### src/rtl/apb_pkg.sv
// Shared APB definitions: bus-phase encoding and default bus widths.
package apb_pkg;

    // Same encoding as the slave-side FSM so both ends read identically in waves.
    typedef enum logic [1:0] {
        IDLE   = 2'b00,
        SETUP  = 2'b01,
        ACCESS = 2'b10
    } apb_state_t;

    localparam int APB_AW = 8;
    localparam int APB_DW = 32;

endpackage

### src/rtl/rr_arbiter.sv
// Combinational round-robin picker: first request strictly after ptr, wrapping.
module rr_arbiter #(
    parameter int N = 2,
    localparam int IW = $clog2(N)
) (
    input  logic [N-1:0]  req,
    input  logic [IW-1:0] ptr,
    output logic [IW-1:0] grant_idx,
    output logic          valid
);

    // One extra bit so ptr + offset cannot overflow before the modulo-N fold.
    logic [IW:0] cand;

    // Scan offsets 1..N from the last winner; the first set request wins.
    always_comb begin
        grant_idx = '0;
        valid     = 1'b0;
        cand      = '0;
        for (int k = 1; k <= N; k++) begin
            cand = {1'b0, ptr} + (IW + 1)'(k);
            if (cand >= (IW + 1)'(N)) begin
                cand = cand - (IW + 1)'(N);
            end
            if (!valid && req[cand[IW-1:0]]) begin
                valid     = 1'b1;
                grant_idx = cand[IW-1:0];
            end
        end
    end

endmodule

### src/rtl/apb_master_arbiter.sv
// Multi-requester APB master: round-robin arbitration, one IDLE/SETUP/ACCESS
// transfer at a time, and a wait-state timeout that aborts hung transfers.
module apb_master_arbiter
    import apb_pkg::*;
#(
    parameter int N       = 2,
    parameter int AW      = APB_AW,
    parameter int DW      = APB_DW,
    parameter int TIMEOUT = 16
) (
    input  logic            PCLK,
    input  logic            PRESET,
    input  logic [N-1:0]    req,
    input  logic [N-1:0]    req_write,
    input  logic [N*AW-1:0] req_addr,
    input  logic [N*DW-1:0] req_wdata,
    output logic [N-1:0]    done,
    output logic [DW-1:0]   rdata,
    output logic            err,
    output logic            PSEL,
    output logic            PENABLE,
    output logic [AW-1:0]   PADDR,
    output logic            PWRITE,
    output logic [DW-1:0]   PWDATA,
    input  logic [DW-1:0]   PRDATA,
    input  logic            PREADY,
    input  logic            PSLVERR
);

    localparam int IW = $clog2(N);
    localparam int CW = (TIMEOUT > 0) ? $clog2(TIMEOUT + 1) : 1;
    // Counter value during the last ACCESS cycle allowed before the abort.
    localparam logic [CW-1:0] CNT_LAST = (TIMEOUT > 0) ? CW'(TIMEOUT - 1) : '0;
    localparam logic [CW-1:0] CNT_MAX  = '1;

    apb_state_t    state;
    logic [IW-1:0] grant;
    logic [IW-1:0] ptr;
    logic [CW-1:0] cnt;
    logic [IW-1:0] arb_idx;
    logic          arb_valid;
    logic          in_access;
    logic          timeout_hit;
    logic          finish;

    rr_arbiter #(.N(N)) u_rr (
        .req       (req),
        .ptr       (ptr),
        .grant_idx (arb_idx),
        .valid     (arb_valid)
    );

    // Completion fires on PREADY or when the wait-state budget is exhausted;
    // a reset in the same cycle suppresses the strobe.
    always_comb begin
        in_access   = (state == ACCESS) && !PRESET;
        timeout_hit = in_access && (TIMEOUT != 0) && !PREADY && (cnt == CNT_LAST);
        finish      = (in_access && PREADY) || timeout_hit;
        done        = '0;
        rdata       = '0;
        err         = 1'b0;
        if (finish) begin
            done[grant] = 1'b1;
            err         = timeout_hit ? 1'b1 : PSLVERR;
            if (!timeout_hit && !PWRITE) begin
                rdata = PRDATA;
            end
        end
    end

    // Bus sequencer: arbitrate in IDLE, one SETUP cycle, then ACCESS until done.
    always_ff @(posedge PCLK) begin
        if (PRESET) begin
            state   <= IDLE;
            PSEL    <= 1'b0;
            PENABLE <= 1'b0;
            PWRITE  <= 1'b0;
            PADDR   <= '0;
            PWDATA  <= '0;
            grant   <= '0;
            ptr     <= IW'(N - 1);
            cnt     <= '0;
        end else begin
            case (state)
                IDLE: begin
                    PSEL    <= 1'b0;
                    PENABLE <= 1'b0;
                    if (arb_valid) begin
                        grant  <= arb_idx;
                        ptr    <= arb_idx;
                        PADDR  <= req_addr[arb_idx*AW +: AW];
                        PWRITE <= req_write[arb_idx];
                        PWDATA <= req_wdata[arb_idx*DW +: DW];
                        PSEL   <= 1'b1;
                        state  <= SETUP;
                    end
                end
                SETUP: begin
                    PENABLE <= 1'b1;
                    state   <= ACCESS;
                end
                ACCESS: begin
                    if (finish) begin
                        PSEL    <= 1'b0;
                        PENABLE <= 1'b0;
                        cnt     <= '0;
                        state   <= IDLE;
                    end else if (!PREADY && cnt != CNT_MAX) begin
                        cnt <= cnt + 1'b1;
                    end
                end
                default: begin
                    PSEL    <= 1'b0;
                    PENABLE <= 1'b0;
                    cnt     <= '0;
                    state   <= IDLE;
                end
            endcase
        end
    end

endmodule

### config.mk
export PLATFORM = ihp-sg13g2
export DESIGN_NAME = apb_master_arbiter
export DESIGN_NICKNAME = d
export VERILOG_FILES = /design/src/rtl/apb_pkg.sv /design/src/rtl/rr_arbiter.sv /design/src/rtl/apb_master_arbiter.sv
export SDC_FILE = /design/constraint.sdc
export NUM_CORES = 1
export LEC_CHECK = 0
export ABC_AREA = 1
export BUFFER_PORTS_ARGS = -buffer_cell sg13g2_buf_2
export CAP_MARGIN = 20
export CORE_ASPECT_RATIO = 1.5
export CORE_MARGIN = 20
export CORE_UTILIZATION = 31
export CTS_CLUSTER_DIAMETER = 40
export DETAILED_ROUTE_END_ITERATION = 16
export PLACE_DENSITY = 0.59
export SYNTH_ARGS = -nofsm -noshare
export SYNTH_HDL_FRONTEND = slang
export SYNTH_SLANG_ARGS = --single-unit
### constraint.sdc
create_clock -name PCLK -period 3.3 [get_ports PCLK]
set_input_delay 0.825 -clock PCLK [delete_from_list [all_inputs] [get_ports PCLK]]
set_output_delay 0.825 -clock PCLK [all_outputs]
set_load 0.05 [all_outputs]
### ihp-sg13g2_excerpts/config.mk
# Some lines of ihp-sg13g2/config.mk
# The design's config.mk overrides what is set with ?=.
export DONT_USE_CELLS += \
sg13g2_lgcp_1 \
sg13g2_sighold \
sg13g2_slgcp_1 \
sg13g2_dfrbp_2
export IO_PLACER_V ?= Metal2
export IO_PLACER_H ?= Metal3
export CORE_MARGIN ?= 17.5
export PLACE_DENSITY ?= 0.65
export MIN_ROUTING_LAYER    ?= Metal2
export MAX_ROUTING_LAYER    ?= Metal5
### ihp-sg13g2_excerpts/tech.lef
# Some lines of ihp-sg13g2/lef/sg13g2_tech.lef
LAYER Metal2
  TYPE ROUTING ;
  DIRECTION VERTICAL ;
  PITCH 0.48 ;
  WIDTH 0.20 ;
END Metal2
LAYER Metal3
  TYPE ROUTING ;
  DIRECTION HORIZONTAL ;
  PITCH 0.42 ;
  WIDTH 0.20 ;
END Metal3
LAYER Metal4
  TYPE ROUTING ;
  DIRECTION VERTICAL ;
  PITCH 0.48 ;
  WIDTH 0.20 ;
END Metal4
LAYER Metal5
  TYPE ROUTING ;
  DIRECTION HORIZONTAL ;
  PITCH 0.42 ;
  WIDTH 0.20 ;
END Metal5
# Some lines of ihp-sg13g2/lef/sg13g2_stdcell.lef
SITE CoreSite
  CLASS CORE ;
  SIZE 0.48 BY 3.78 ;
END CoreSite
### ihp-sg13g2_excerpts/setRC.tcl
# Some lines of ihp-sg13g2/setRC.tcl
# kohm/um and pF/um, for estimates until the routed wires are extracted.
set_layer_rc -layer Metal2 -resistance 2.53519E-03 -capacitance 1.69121E-04
set_layer_rc -layer Metal3 -resistance 1.54329E-03 -capacitance 1.82832E-04
set_layer_rc -layer Metal4 -resistance 6.31424E-04 -capacitance 1.66454E-04
set_layer_rc -layer Metal5 -resistance 6.84051E-04 -capacitance 8.57431E-05
set_wire_rc -signal -resistance 2.07259E-03 -capacitance 1.73072E-04
set_wire_rc -clock -resistance 2.48603E-03 -capacitance 1.44812E-04
### ihp-sg13g2_excerpts/cells.lib
/* An excerpt, not the whole library; the values are those that the flow read. It holds, for a
   selection of cell families, the type with the most instances after synthesis of run 1. It also
   covers part of the worst setup path after layout of run 1. Delay tables are given for some arcs
   of that path. Everything else is left out. */
/* ihp-sg13g2/lib/sg13g2_stdcell_typ_1p20V_25C.lib */
library (sg13g2_stdcell_typ_1p20V_25C) {
  delay_model : table_lookup;
  capacitive_load_unit (1,pf);
  leakage_power_unit : "1pW";
  time_unit : "1ns";
  voltage_unit : "1V";
  input_threshold_pct_fall : 50;
  input_threshold_pct_rise : 50;
  nom_temperature : 25;
  nom_voltage : 1.2;
  output_threshold_pct_fall : 50;
  output_threshold_pct_rise : 50;
  slew_lower_threshold_pct_fall : 20;
  slew_lower_threshold_pct_rise : 20;
  slew_upper_threshold_pct_fall : 80;
  slew_upper_threshold_pct_rise : 80;
  operating_conditions (sg13g2_stdcell_typ_1p20V_25C) {
    process : 1;
    temperature : 25;
    voltage : 1.2;
  }
  lu_table_template (TIMING_DELAY_7x7ds1) {
    variable_1 : input_net_transition;
    variable_2 : total_output_net_capacitance;
  }
  cell (sg13g2_a21oi_1) {
    area : 9.072;
    cell_leakage_power : 114.477;
    pin (Y) {
      direction : "output";
      function : "!((A1*A2)+B1)";
      max_capacitance : 0.3;
    }
    pin (A1) {
      direction : "input";
      capacitance : 0.00301392;
      rise_capacitance : 0.00298592;
      fall_capacitance : 0.00304192;
    }
    pin (A2) {
      direction : "input";
      capacitance : 0.00304949;
      rise_capacitance : 0.00309582;
      fall_capacitance : 0.00300316;
    }
    pin (B1) {
      direction : "input";
      capacitance : 0.00287829;
      rise_capacitance : 0.0029488;
      fall_capacitance : 0.00280779;
    }
  }
  cell (sg13g2_dfrbpq_1) {
    area : 48.9888;
    cell_leakage_power : 510.516;
    pin (Q) {
      direction : "output";
      function : "IQ";
      max_capacitance : 0.3;
    }
    pin (CLK) {
      direction : "input";
      capacitance : 0.00276968;
      rise_capacitance : 0.00296935;
      fall_capacitance : 0.00253673;
    }
    pin (D) {
      direction : "input";
      capacitance : 0.00141962;
      rise_capacitance : 0.00140953;
      fall_capacitance : 0.00142972;
    }
    pin (RESET_B) {
      direction : "input";
      capacitance : 0.00508666;
      rise_capacitance : 0.00509659;
      fall_capacitance : 0.00507838;
    }
    ff (IQ,IQN) {
      clear : "RESET_B'";
      clocked_on : "CLK";
      next_state : "D";
    }
  }
  cell (sg13g2_inv_1) {
    area : 5.4432;
    cell_leakage_power : 63.0032;
    pin (Y) {
      direction : "output";
      function : "!(A)";
      max_capacitance : 0.3;
    }
    pin (A) {
      direction : "input";
      capacitance : 0.00286745;
      rise_capacitance : 0.0029192;
      fall_capacitance : 0.00281571;
    }
  }
  cell (sg13g2_nand2_1) {
    area : 7.2576;
    cell_leakage_power : 81.2456;
    pin (Y) {
      direction : "output";
      function : "!(A*B)";
      max_capacitance : 0.3;
    }
    pin (A) {
      direction : "input";
      capacitance : 0.00288593;
      rise_capacitance : 0.00292764;
      fall_capacitance : 0.00284422;
    }
    pin (B) {
      direction : "input";
      capacitance : 0.00297812;
      rise_capacitance : 0.00309603;
      fall_capacitance : 0.0028602;
    }
  }
  cell (sg13g2_nor3_1) {
    area : 9.072;
    pin (Y) {
      direction : "output";
      function : "!(A+B+C)";
      max_capacitance : 0.3;
      timing () {
        related_pin : "C";
        timing_sense : negative_unate;
        timing_type : combinational;
        cell_fall (TIMING_DELAY_7x7ds1) {
          index_1 ("0.0186, 0.0966, 0.174, 0.3294, 0.6408, 1.263, 2.5074");
          index_2 ("0.001, 0.0234, 0.039, 0.0648, 0.108, 0.18, 0.3");
          values ( \
            "0.0238641, 0.073307, 0.106512, 0.161756, 0.253213, 0.406276, 0.661392", \
            "0.0474234, 0.119443, 0.155677, 0.211543, 0.303687, 0.456569, 0.71159", \
            "0.0598103, 0.153787, 0.196343, 0.257812, 0.352501, 0.50582, 0.760773", \
            "0.0751983, 0.2049, 0.259877, 0.334762, 0.441658, 0.601925, 0.857949", \
            "0.0941247, 0.279164, 0.354322, 0.453758, 0.587643, 0.774778, 1.05012", \
            "0.113784, 0.379457, 0.488376, 0.625412, 0.808695, 1.04882, 1.38001", \
            "0.127289, 0.50184, 0.662337, 0.86494, 1.12072, 1.45502, 1.88945" \
          );
        }
      }
    }
    pin (A) {
      direction : "input";
      capacitance : 0.00301098;
      rise_capacitance : 0.00297013;
      fall_capacitance : 0.00305182;
    }
    pin (B) {
      direction : "input";
      capacitance : 0.00302226;
      rise_capacitance : 0.00301265;
      fall_capacitance : 0.00303188;
    }
    pin (C) {
      direction : "input";
      capacitance : 0.00289876;
      rise_capacitance : 0.00297618;
      fall_capacitance : 0.00282134;
    }
  }
  cell (sg13g2_o21ai_1) {
    area : 9.072;
    cell_leakage_power : 126.64;
    pin (Y) {
      direction : "output";
      function : "!((A1+A2)*B1)";
      max_capacitance : 0.3;
      timing () {
        related_pin : "A1";
        timing_sense : negative_unate;
        timing_type : combinational;
        cell_rise (TIMING_DELAY_7x7ds1) {
          index_1 ("0.0186, 0.0966, 0.174, 0.3294, 0.6408, 1.263, 2.5074");
          index_2 ("0.001, 0.0234, 0.039, 0.0648, 0.108, 0.18, 0.3");
          values ( \
            "0.0668415, 0.223627, 0.330984, 0.508018, 0.804765, 1.29807, 2.12143", \
            "0.0953483, 0.256032, 0.363672, 0.540956, 0.837477, 1.33134, 2.15476", \
            "0.113884, 0.283765, 0.391799, 0.569293, 0.86581, 1.36012, 2.18272", \
            "0.14018, 0.334521, 0.447091, 0.626565, 0.923634, 1.41808, 2.24234", \
            "0.177062, 0.419033, 0.545726, 0.737104, 1.04045, 1.5361, 2.35958", \
            "0.230108, 0.545586, 0.69841, 0.92049, 1.25197, 1.76604, 2.59242", \
            "0.311662, 0.729801, 0.929623, 1.20332, 1.59581, 2.17108, 3.04503" \
          );
        }
      }
    }
    pin (A1) {
      direction : "input";
      capacitance : 0.00337155;
      rise_capacitance : 0.00346418;
      fall_capacitance : 0.00327892;
    }
    pin (A2) {
      direction : "input";
      capacitance : 0.0033406;
      rise_capacitance : 0.00352754;
      fall_capacitance : 0.00315366;
    }
    pin (B1) {
      direction : "input";
      capacitance : 0.00320963;
      rise_capacitance : 0.00329962;
      fall_capacitance : 0.00311964;
    }
  }
}
==> Use of the excerpt's cells after synthesis of run 1 <==
{ "synth_cells_by_type": {"columns": ["cell", "n", "total_area_um2"], "rows": [
  ["a21oi_1", 85, 771.1],
  ["nand2_1", 56, 406.4],
  ["dfrbpq_1", 52, 2547.4],
  ["inv_1", 43, 234.1],
  ["o21ai_1", 42, 381.0],
  ["nor3_1", 36, 326.6],
  ["other types (14)", 64, 606.0],
  ["all cells", 378, 5272.6]
]} }

==> Slew, load and delay along the final worst setup path of run 1 <==
Extracted parasitics: loads include the wires, and delays are computed at the effective capacitance, not at the whole load.
{ "layout_path_start": {"path_kind": "input -> output", "input_arrival_ns": 0.8250} }
{ "layout_arcs": {"columns": ["cell", "arc", "edges", "wire_delay_in_ns", "input_transition_ns", "fanout", "output_load_pF", "arc_delay_ns", "out_arrival_ns"], "rows": [
  ["buf_2", "A->X", "fall->fall", 0.0001, 0.0003, 7, 0.0332, 0.0951, 0.9202],
  ["nor3_1", "B->Y", "fall->rise", 0.0007, 0.0623, 2, 0.0107, 0.1721, 1.0930],
  ["nand2_1", "A->Y", "rise->fall", 0.0000, 0.1728, 1, 0.0039, 0.0829, 1.1760],
  ["o21ai_1", "A1->Y", "fall->rise", 0.0000, 0.0599, 8, 0.0330, 0.3066, 1.4825],
  ["buf_2", "A->X", "rise->rise", 0.0005, 0.3472, 6, 0.0254, 0.1968, 1.6798],
  ["buf_2", "A->X", "rise->rise", 0.0003, 0.0701, 8, 0.0322, 0.1290, 1.8091],
  ["nor3_1", "C->Y", "rise->fall", 0.0001, 0.0755, 1, 0.0075, 0.0600, 1.8692],
  ["buf_2", "A->X", "fall->fall", 0.0001, 0.0552, 1, 0.0553, 0.1492, 2.0186]
]} }
{ "layout_capture": {"arrival_time_ns": 2.0194, "required_time_ns": 2.4750, "slack_ns": 0.4556} }

==> reports/results.ini, run 1 <==
[setup_path]
worstSetupEndpoint=rdata[9]
r2r_cells=7
critical_path.endpoint_type=output port
crit_type=primary input to output port
worst_ep_arrival_time_ns=2.02
critical_path.reg2reg.endpoint=PADDR[7]
rr_startpoint=state[1]
required_time_at_the_worst_slack_endpoint_ns=2.47
worst_setup_path_startpoint=PRESET
critical_path_fanout_max=8
flop_to_flop_setup_slack_ns=1.92
worstSetupStartpointType=primary input

[global_route]
antenna_found_initial=0
global_route.overflow_total=0
grt.metal4_usage_pct=0.2880
grt_max_degree=9
global_route.usage.total_pct=7.350
busiest_layer_in_global_routing=Metal2
global_route.usage.metal2_pct=18.82
vias_in_the_first_global_route=3419
grt_pass1_wl_um=23700
gr-usage-metal3_pct=11.30

[route]
routed-via-count=3273
number_of_vias_per_cell_after_detailed_routing=5.043
dr.pass1.iters=4
totalWireLength_um=15950
drt.antenna.violating_nets=0
drt_first_iter_violations=122
drc=0
drt-wirelength-per-cell_um=24.58

[pwr]
switching_share_pct=26.04
leakage_nw=580.1
proportion_of_power_drawn_by_combinational_gates_pct=23.1
pwr_density_cell_nw_per_um2=226.1
vdd_ir_drop_max_mv=1.898
netSwitchingPower_mw=0.4506
cell_internal_pwr_mw=1.279
clock_power_share_pct=20.6
flop_pwr_share_pct=56.3

[clock_network]
post_cts.repair.setup_buffers=0
cts-resized-gates=0
clockBufferDepth=2
clk_pin_slew_ns=0.03
buffer_cell_driving_the_clock_tree_root=sg13g2_buf_8
holdBufCountCts=0
worstSkewPairLatency_ns=0.18
h-tree-depth=3
total_clock_buffers_created_by_cts=9
tritoncts=done
cts.sinks=52

[synth]
cell_area_after_synthesis_um2=5273
synth_area_per_cell_um2=13.95
synth_seq_cells=52
syn-instance-count=378
yosysUniqueCellTypes=20
warning_count_from_the_yosys_run=1
synth.yosys.seq_area_share_pct=48.31

[floorplan]
ios=198
design.die.area_um2=29260
tapcell.inserted=0
height_of_the_die_um=199.7
placeableCoreArea_um2=16440
initial_core_util_pct=32.07
rows=41
die_w_um=146.5

[placement]
dp.final_hpwl_um=13810
place_congestion=0.6186
io_buffer_count=197

[final_layout]
fin_nets=767
most-common-layout-cells=sg13g2_buf_2, sg13g2_a21oi_1, sg13g2_nand2_1
post_route_cells_drive_above_1_share_pct=32.97
insertedDiodeCount=0
fillers=1061
layout_commonest_cell=sg13g2_buf_2
syn_to_final_growth_pct=45.18

[sta]
worst_hold_slack_ns=0.3083
worst_pin_slew_ns=0.3472
maxClockFrequency_mhz=351.6
finalHoldViolCount=0
max_slew_margin_pct=86.15
fanout_violations=0
rsz_0062_raised_after_global_routing=no
layout_min_cycle_time_ns=2.844
final_max_slew_viol_count=0
fin_crit_sh_pct=86.19
final.setup_skew_ns=0.002226
setup_viol=0
setup-tns-final_ns=0

[job]
max-cap-violations=0

[hold_path]
hold_path_class=register to register

[run_status]
status=completed

[cell type report]
type,count,area (um^2),area share (%)
clock buffers,9,212.3,2.773
repair buffers,237,2081,27.19
clock inverters,4,21.77,0.2844
tie cells,52,377.4,4.930
flip-flops and latches,52,2547,33.28
inverters,43,234.1,3.058
multi-input cells,252,2181,28.49
[cells by family after synthesis]
group,count (synthesis),share of synthesized area [%]
AO/OA/AOI/OAI,130,22.64
other,1,0.1376
buffers and inverters,73,10.19
AND/OR/NAND/NOR,122,18.72
flip-flops,52,48.31
[power by group through the flow]
stage	registers, mW	logic (mW)	clock network, mW
4_1_cts	0.976	0.402	0.370
6_report	0.974	0.400	0.356
3_3_place_gp	0.982	0.398	0
2_1_floorplan	1.08	0.152	0
5_1_grt	0.980	0.435	0.393
3_5_place_dp	0.983	0.401	0
[sequential cells by signal, summed over array words and instances (netlist names)]
name and flops:
PADDR 8, PENABLE 1, PSEL 1, PWDATA 32, PWRITE 1, cnt 5
grant 1, ptr 1, state 2
[critical path, cell delays in order]
cell,delay (ns)
sg13g2_buf_2,0.10
sg13g2_nor3_1,0.17
sg13g2_nand2_1,0.08
sg13g2_o21ai_1,0.31
sg13g2_buf_2,0.20
sg13g2_buf_2,0.13
sg13g2_nor3_1,0.06
sg13g2_buf_2,0.15
[metal layers]
layer | vias to the layer above | wire [um] | share of wire [%]
Metal5 | - | 0 | 0
Metal4 | 0 | 326 | 2.0
Metal3 | 51 | 7218 | 45
Metal2 | 1444 | 8405 | 53
Metal1 | 1778 | - | -
[metrics by stage]
step / total power [mW] / util (%) / std cells / setup WS [ns] / cell area (um^2)
2_1_floorplan: 1.235 / - / 429 / 0.6333 / 5643
3_3_place_gp: 1.380 / 45.14 / 636 / 0.4950 / 7421
3_5_place_dp: 1.384 / 45.14 / 636 / 0.4702 / 7421
4_1_cts: 1.748 / 46.56 / 649 / 0.4598 / 7655
5_1_grt: 1.808 / 46.56 / 649 / 0.3221 / 7655
6_report: 1.730 / 46.56 / 649 / 0.4556 / 7655
[cells in the mapped netlist (all sizes together)]
cell type / n / area, um^2
a21o: 1 / 12.70
a21oi: 86 / 785.6
a221oi: 1 / 14.52
buf: 30 / 303.0
dfrbpq: 52 / 2547
inv: 43 / 234.1
nand2: 60 / 450.0
nand2b: 2 / 18.14
nand3: 5 / 45.36
nor2: 16 / 116.1
nor2b: 3 / 30.84
nor3: 36 / 326.6
o21ai: 42 / 381.0
tiehi: 1 / 7.258
[worst min path at each step]
stage	startpoint	endpoint	slack, ns	cells past startpoint
final	PENABLE	PENABLE	0.31	2
after detailed placement	PENABLE	PENABLE	0.30	2
after CTS	PENABLE	PENABLE	0.31	2
after global placement	PENABLE	PENABLE	0.30	2
after global routing	PENABLE	PENABLE	0.32	2
after floorplan	cnt[4]	cnt[4]	0.28	2
Note: power is estimated with default switching activity, not from simulation.
==> run 2: changes to the inputs <==
--- a/config.mk
+++ b/config.mk
@@ -6,14 +6,14 @@
 export NUM_CORES = 1
 export LEC_CHECK = 0
 export ABC_AREA = 1
-export BUFFER_PORTS_ARGS = -buffer_cell sg13g2_buf_2
+export BUFFER_PORTS_ARGS = -buffer_cell sg13g2_buf_1
 export CAP_MARGIN = 20
 export CORE_ASPECT_RATIO = 1.5
 export CORE_MARGIN = 20
 export CORE_UTILIZATION = 31
 export CTS_CLUSTER_DIAMETER = 40
 export DETAILED_ROUTE_END_ITERATION = 16
-export PLACE_DENSITY = 0.59
+export PLACE_DENSITY = 0.62
 export SYNTH_ARGS = -nofsm -noshare
 export SYNTH_HDL_FRONTEND = slang
 export SYNTH_SLANG_ARGS = --single-unit
==> constraint.sdc (replaced) <==
create_clock -name PCLK -period 2.6 [get_ports PCLK]
set_input_delay 0.65 -clock PCLK [delete_from_list [all_inputs] [get_ports PCLK]]
set_output_delay 0.65 -clock PCLK [all_outputs]
set_load 0.05 [all_outputs]
==> reports/results.ini, run 2 (synthesized netlist as in run 1, its figures left out) <==
[clock_network]
total_clock_buffers_created_by_cts=9
clk_pin_slew_ns=0.03
post_cts.repair.setup_buffers=0
holdBufCountCts=0
cts.sinks=52
cts-resized-gates=0
clockBufferDepth=2
buffer_cell_driving_the_clock_tree_root=sg13g2_buf_8
worstSkewPairLatency_ns=0.18
h-tree-depth=3
tritoncts=done

[setup_path]
rr_startpoint=ptr
worst_setup_path_startpoint=PRESET
critical_path.endpoint_type=output port
flop_to_flop_setup_slack_ns=1.26
worstSetupStartpointType=primary input
worst_ep_arrival_time_ns=1.66
critical_path_fanout_max=7
crit_type=primary input to output port
critical_path.reg2reg.endpoint=PWDATA[5]
r2r_cells=7
required_time_at_the_worst_slack_endpoint_ns=1.95

[final_layout]
finish.utilization_pct=48.12
max_flop_register=PWDATA
layout_commonest_cell=sg13g2_buf_1
fin_nets=772
syn_to_final_growth_pct=50.03
post_route_cells_drive_above_1_share_pct=8.410
layoutNonFillerInstCount=654
leading_registers_by_flop_count=PWDATA (32), PADDR (8), cnt (5)
insertedDiodeCount=0
max_reg_flops=32
most-common-layout-cells=sg13g2_buf_1, sg13g2_a21oi_1, sg13g2_nand2_1

[sta]
setup-tns-final_ns=0
fin_crit_sh_pct=88.99
final.setup_skew_ns=0.004164
rsz_0062_raised_after_global_routing=no
final_max_slew_viol_count=0
layout_min_cycle_time_ns=2.314
max_slew_margin_pct=86.01
worst_pin_slew_ns=0.3507
finalHoldViolCount=0
setup_viol=0
fanout_violations=0
post-route-worst-setup-slack_ns=0.2863
maxClockFrequency_mhz=432.2

[global_route]
global_route.usage.total_pct=7.412
grt_pass1_wl_um=23670
vias_in_the_first_global_route=3305
antenna_found_initial=0
global_route.overflow_total=0
grt_max_degree=9

[pwr]
pwr_density_cell_nw_per_um2=275.3
power.total_mw=2.178
vdd_ir_drop_max_mv=2.685
leakage_nw=572.5

[run_status]
status=completed

[floorplan]
height_of_the_die_um=199.7
die_w_um=146.5
design.die.area_um2=29260
tapcell.inserted=0
ios=198
placeableCoreArea_um2=16440
initial_core_util_pct=32.07
rows=41

[route]
routed-via-count=3284
number_of_vias_per_cell_after_detailed_routing=5.021
drt.antenna.violating_nets=0
totalWireLength_um=16020
drc=0
drt-wirelength-per-cell_um=24.50
drt_first_iter_violations=164
dr.pass1.iters=4

[placement]
place_congestion=0.6358
io_buffer_count=197
dp.final_hpwl_um=13900
post_place_setup_slack_ns=0.2643
placedCellCount=641

[hold_path]
hold_path_end=cnt[4]
hold_path_class=register to register
timing.hold.worst.start=cnt[4]
hold_path_depth=2

[job]
max-cap-violations=0

## run 2: cell types whose count changed in the layout (fill, tap and decap cells not counted)
cell	delta
sg13g2_buf_1	+164
sg13g2_buf_2	-194
sg13g2_buf_8	+35
## run 2: how the worst max path moves through the flow
stage / end / slack, ns / depth (start not counted)
after floorplan: rdata[10] / 0.28 / 6
after global placement: rdata[7] / 0.26 / 7
after detailed placement: rdata[28] / 0.26 / 7
after CTS: rdata[28] / 0.26 / 7
after global routing: rdata[12] / 0.12 / 7
final: rdata[5] / 0.29 / 7
## run 2: power breakdown
| part | switching (mW) | total (mW) | internal (mW) |
|---|---|---|---|
| registers | 0.0325 | 1.23 | 1.20 |
| logic | 0.349 | 0.488 | 0.139 |
| clock network | 0.196 | 0.456 | 0.259 |
| total | 0.578 | 2.18 | 1.60 |
## run 2: per-layer routing
layer | up-vias | global-route usage (%) | wire length [um] | part of all wire [%]
Metal1 | 1794 | - | - | -
Metal2 | 1435 | 19.26 | 8332 | 52
Metal4 | 0 | 0 | 302 | 1.9
Metal5 | - | 0 | 0 | 0
Metal3 | 55 | 11.40 | 7386 | 46
## run 2: stage by stage
stage                     area (um^2)  hold WS (ns)
after floorplan                  5643        0.2818
after global placement           7677        0.2882
after detailed placement         7677        0.2980
after CTS                        7911        0.3084
after global routing             7911        0.3242
final                            7911        0.3091
## run 2: area by class of cell
cell class / count / area, um^2
repair buffers: 242 / 2337
inverters: 43 / 234.1
tie cells: 52 / 377.4
fillers: 1037 / 8529
multi-input cells: 252 / 2181
clock inverters: 4 / 21.77
flip-flops and latches: 52 / 2547
clock buffers: 9 / 212.3
## run 2: critical path, cell delays in order
cell            delay, ns
sg13g2_buf_1         0.07
sg13g2_nor3_1        0.17
sg13g2_nand2_1       0.08
sg13g2_o21ai_1       0.31
sg13g2_buf_1         0.21
sg13g2_nor3_1        0.08
sg13g2_buf_8         0.10
==> run 3: changes to the inputs <==
==> constraint.sdc (replaced) <==
create_clock -name PCLK -period 2.6 [get_ports PCLK]
set_input_delay 0.26 -clock PCLK [delete_from_list [all_inputs] [get_ports PCLK]]
set_output_delay 0.26 -clock PCLK [all_outputs]
set_load 0.05 [all_outputs]
==> reports/results.ini, run 3 (synthesized netlist as in run 1, its figures left out) <==
[final_layout]
layout_commonest_cell=sg13g2_buf_1
total_area_of_multi_input_combinational_cells_um2=2181
post_route_cells_drive_above_1_share_pct=2.318
max_flop_register=PWDATA
max_reg_flops=32
sequential_cell_area_um2=2547
fillers=1086
syn_to_final_growth_pct=38.06
fin_nets=765
insertedDiodeCount=0
most-common-layout-cells=sg13g2_buf_1, sg13g2_a21oi_1, sg13g2_nand2_1
leading_registers_by_flop_count=PWDATA (32), PADDR (8), cnt (5)
final_cell_area_um2=7279

[sta]
setup-tns-final_ns=0
rsz_0062_raised_after_global_routing=no
max_slew_margin_pct=79.58
fin_crit_sh_pct=72.11
layout_min_cycle_time_ns=1.875
maxClockFrequency_mhz=533.3
final.setup_skew_ns=0.001251
fanout_violations=0
worst_pin_slew_ns=0.5120
setup_viol=0
worst_hold_slack_ns=0.2566
finalHoldViolCount=0
final_max_slew_viol_count=0

[pwr]
clock_power_share_pct=21.2
cell_internal_pwr_mw=1.584
vdd_ir_drop_max_mv=10.21
pwr_density_cell_nw_per_um2=296.4
flop_pwr_share_pct=57.2
switching_share_pct=26.54
leakage_nw=588.0
proportion_of_power_drawn_by_combinational_gates_pct=21.6
netSwitchingPower_mw=0.5726

[clock_network]
cts.sinks=52
total_clock_buffers_created_by_cts=9
holdBufCountCts=0
buffer_cell_driving_the_clock_tree_root=sg13g2_buf_8
h-tree-depth=3
clk_pin_slew_ns=0.03
worstSkewPairLatency_ns=0.18
post_cts.repair.setup_buffers=0
clockBufferDepth=2
cts-resized-gates=0
tritoncts=done

[placement]
io_buffer_count=197
dp.final_hpwl_um=13490
placed_area_um2=7045
place_congestion=0.6217

[floorplan]
placeableCoreArea_um2=16440
design.die.area_um2=29260
height_of_the_die_um=199.7
die_w_um=146.5
tapcell.inserted=0
ios=198
initial_core_util_pct=32.07
rows=41

[global_route]
grt_max_degree=9
grt_pass1_wl_um=23430
global_route.overflow_total=0
vias_in_the_first_global_route=3398
global_route.usage.total_pct=7.278
antenna_found_initial=0

[route]
drc=0
dr.pass1.iters=4
drt.antenna.violating_nets=0
totalWireLength_um=15690
routed-via-count=3313
drt_first_iter_violations=134
number_of_vias_per_cell_after_detailed_routing=5.121
drt-wirelength-per-cell_um=24.25

[setup_path]
crit_type=register to output port
worst_ep_arrival_time_ns=1.61
required_time_at_the_worst_slack_endpoint_ns=2.34
critical_path.endpoint_type=output port
worstSetupStartpointType=register
critical_path_fanout_max=8

[job]
max-cap-violations=0

[hold_path]
hold_path_class=primary input to register

[run_status]
status=completed

-- run 3: worst paths after layout --
kind / from / to / slack [ns] / depth (start not counted)
max reg2reg: state[1] / PADDR[6] / 1.07 / 6
min: req_addr[0] / PADDR[0] / 0.26 / 3
max: state[1] / rdata[19] / 0.73 / 8
min reg2reg: ptr / ptr / 0.31 / 2
-- run 3: power by group through the flow --
stage               combinational, mW  clock, mW  sequential [mW]
floorplan                       0.193          0             1.37
global placement                0.463          0             1.24
detailed placement              0.467          0             1.25
CTS                             0.469      0.472             1.24
global route                    0.511      0.505             1.24
finish                          0.466      0.457             1.23
-- run 3: layout make-up --
class,count,area share [%]
Multi-Input combinational cell,252,29.96
Clock buffer,9,2.916
Timing Repair Buffer,235,23.43
Inverter,43,3.215
Clock inverter,4,0.2991
Tie cell,52,5.184
Sequential cell,52,35.00
-- run 3: worst max-delay path, cell delays in order (launching register included) --
cell and delay, ns:
sg13g2_dfrbpq_1 0.22, sg13g2_inv_1 0.07, sg13g2_nor3_1 0.15, sg13g2_nand2_1 0.08, sg13g2_o21ai_1 0.31, sg13g2_buf_1 0.20, sg13g2_buf_1 0.15, sg13g2_nor3_1 0.06
sg13g2_buf_1 0.19
-- run 3: per-layer routing --
layer / GRT usage (%) / vias to the layer above / wire [um]
Metal1: - / 1778 / -
Metal2: 18.64 / 1476 / 8105
Metal3: 11.40 / 59 / 7312
Metal4: 0 / 0 / 271
Metal5: 0 / - / 0
-- run 3: metrics by stage --
step | setup WS, ns | total power [mW] | util (%) | cells
after global routing | 0.5383 | 2.257 | 44.28 | 647
after global placement | 0.8150 | 1.706 | 42.85 | 634
after CTS | 0.7162 | 2.177 | 44.28 | 647
final | 0.7251 | 2.157 | 44.28 | 647
after floorplan | 1.063 | 1.568 | - | 429
after detailed placement | 0.7631 | 1.712 | 42.85 | 634
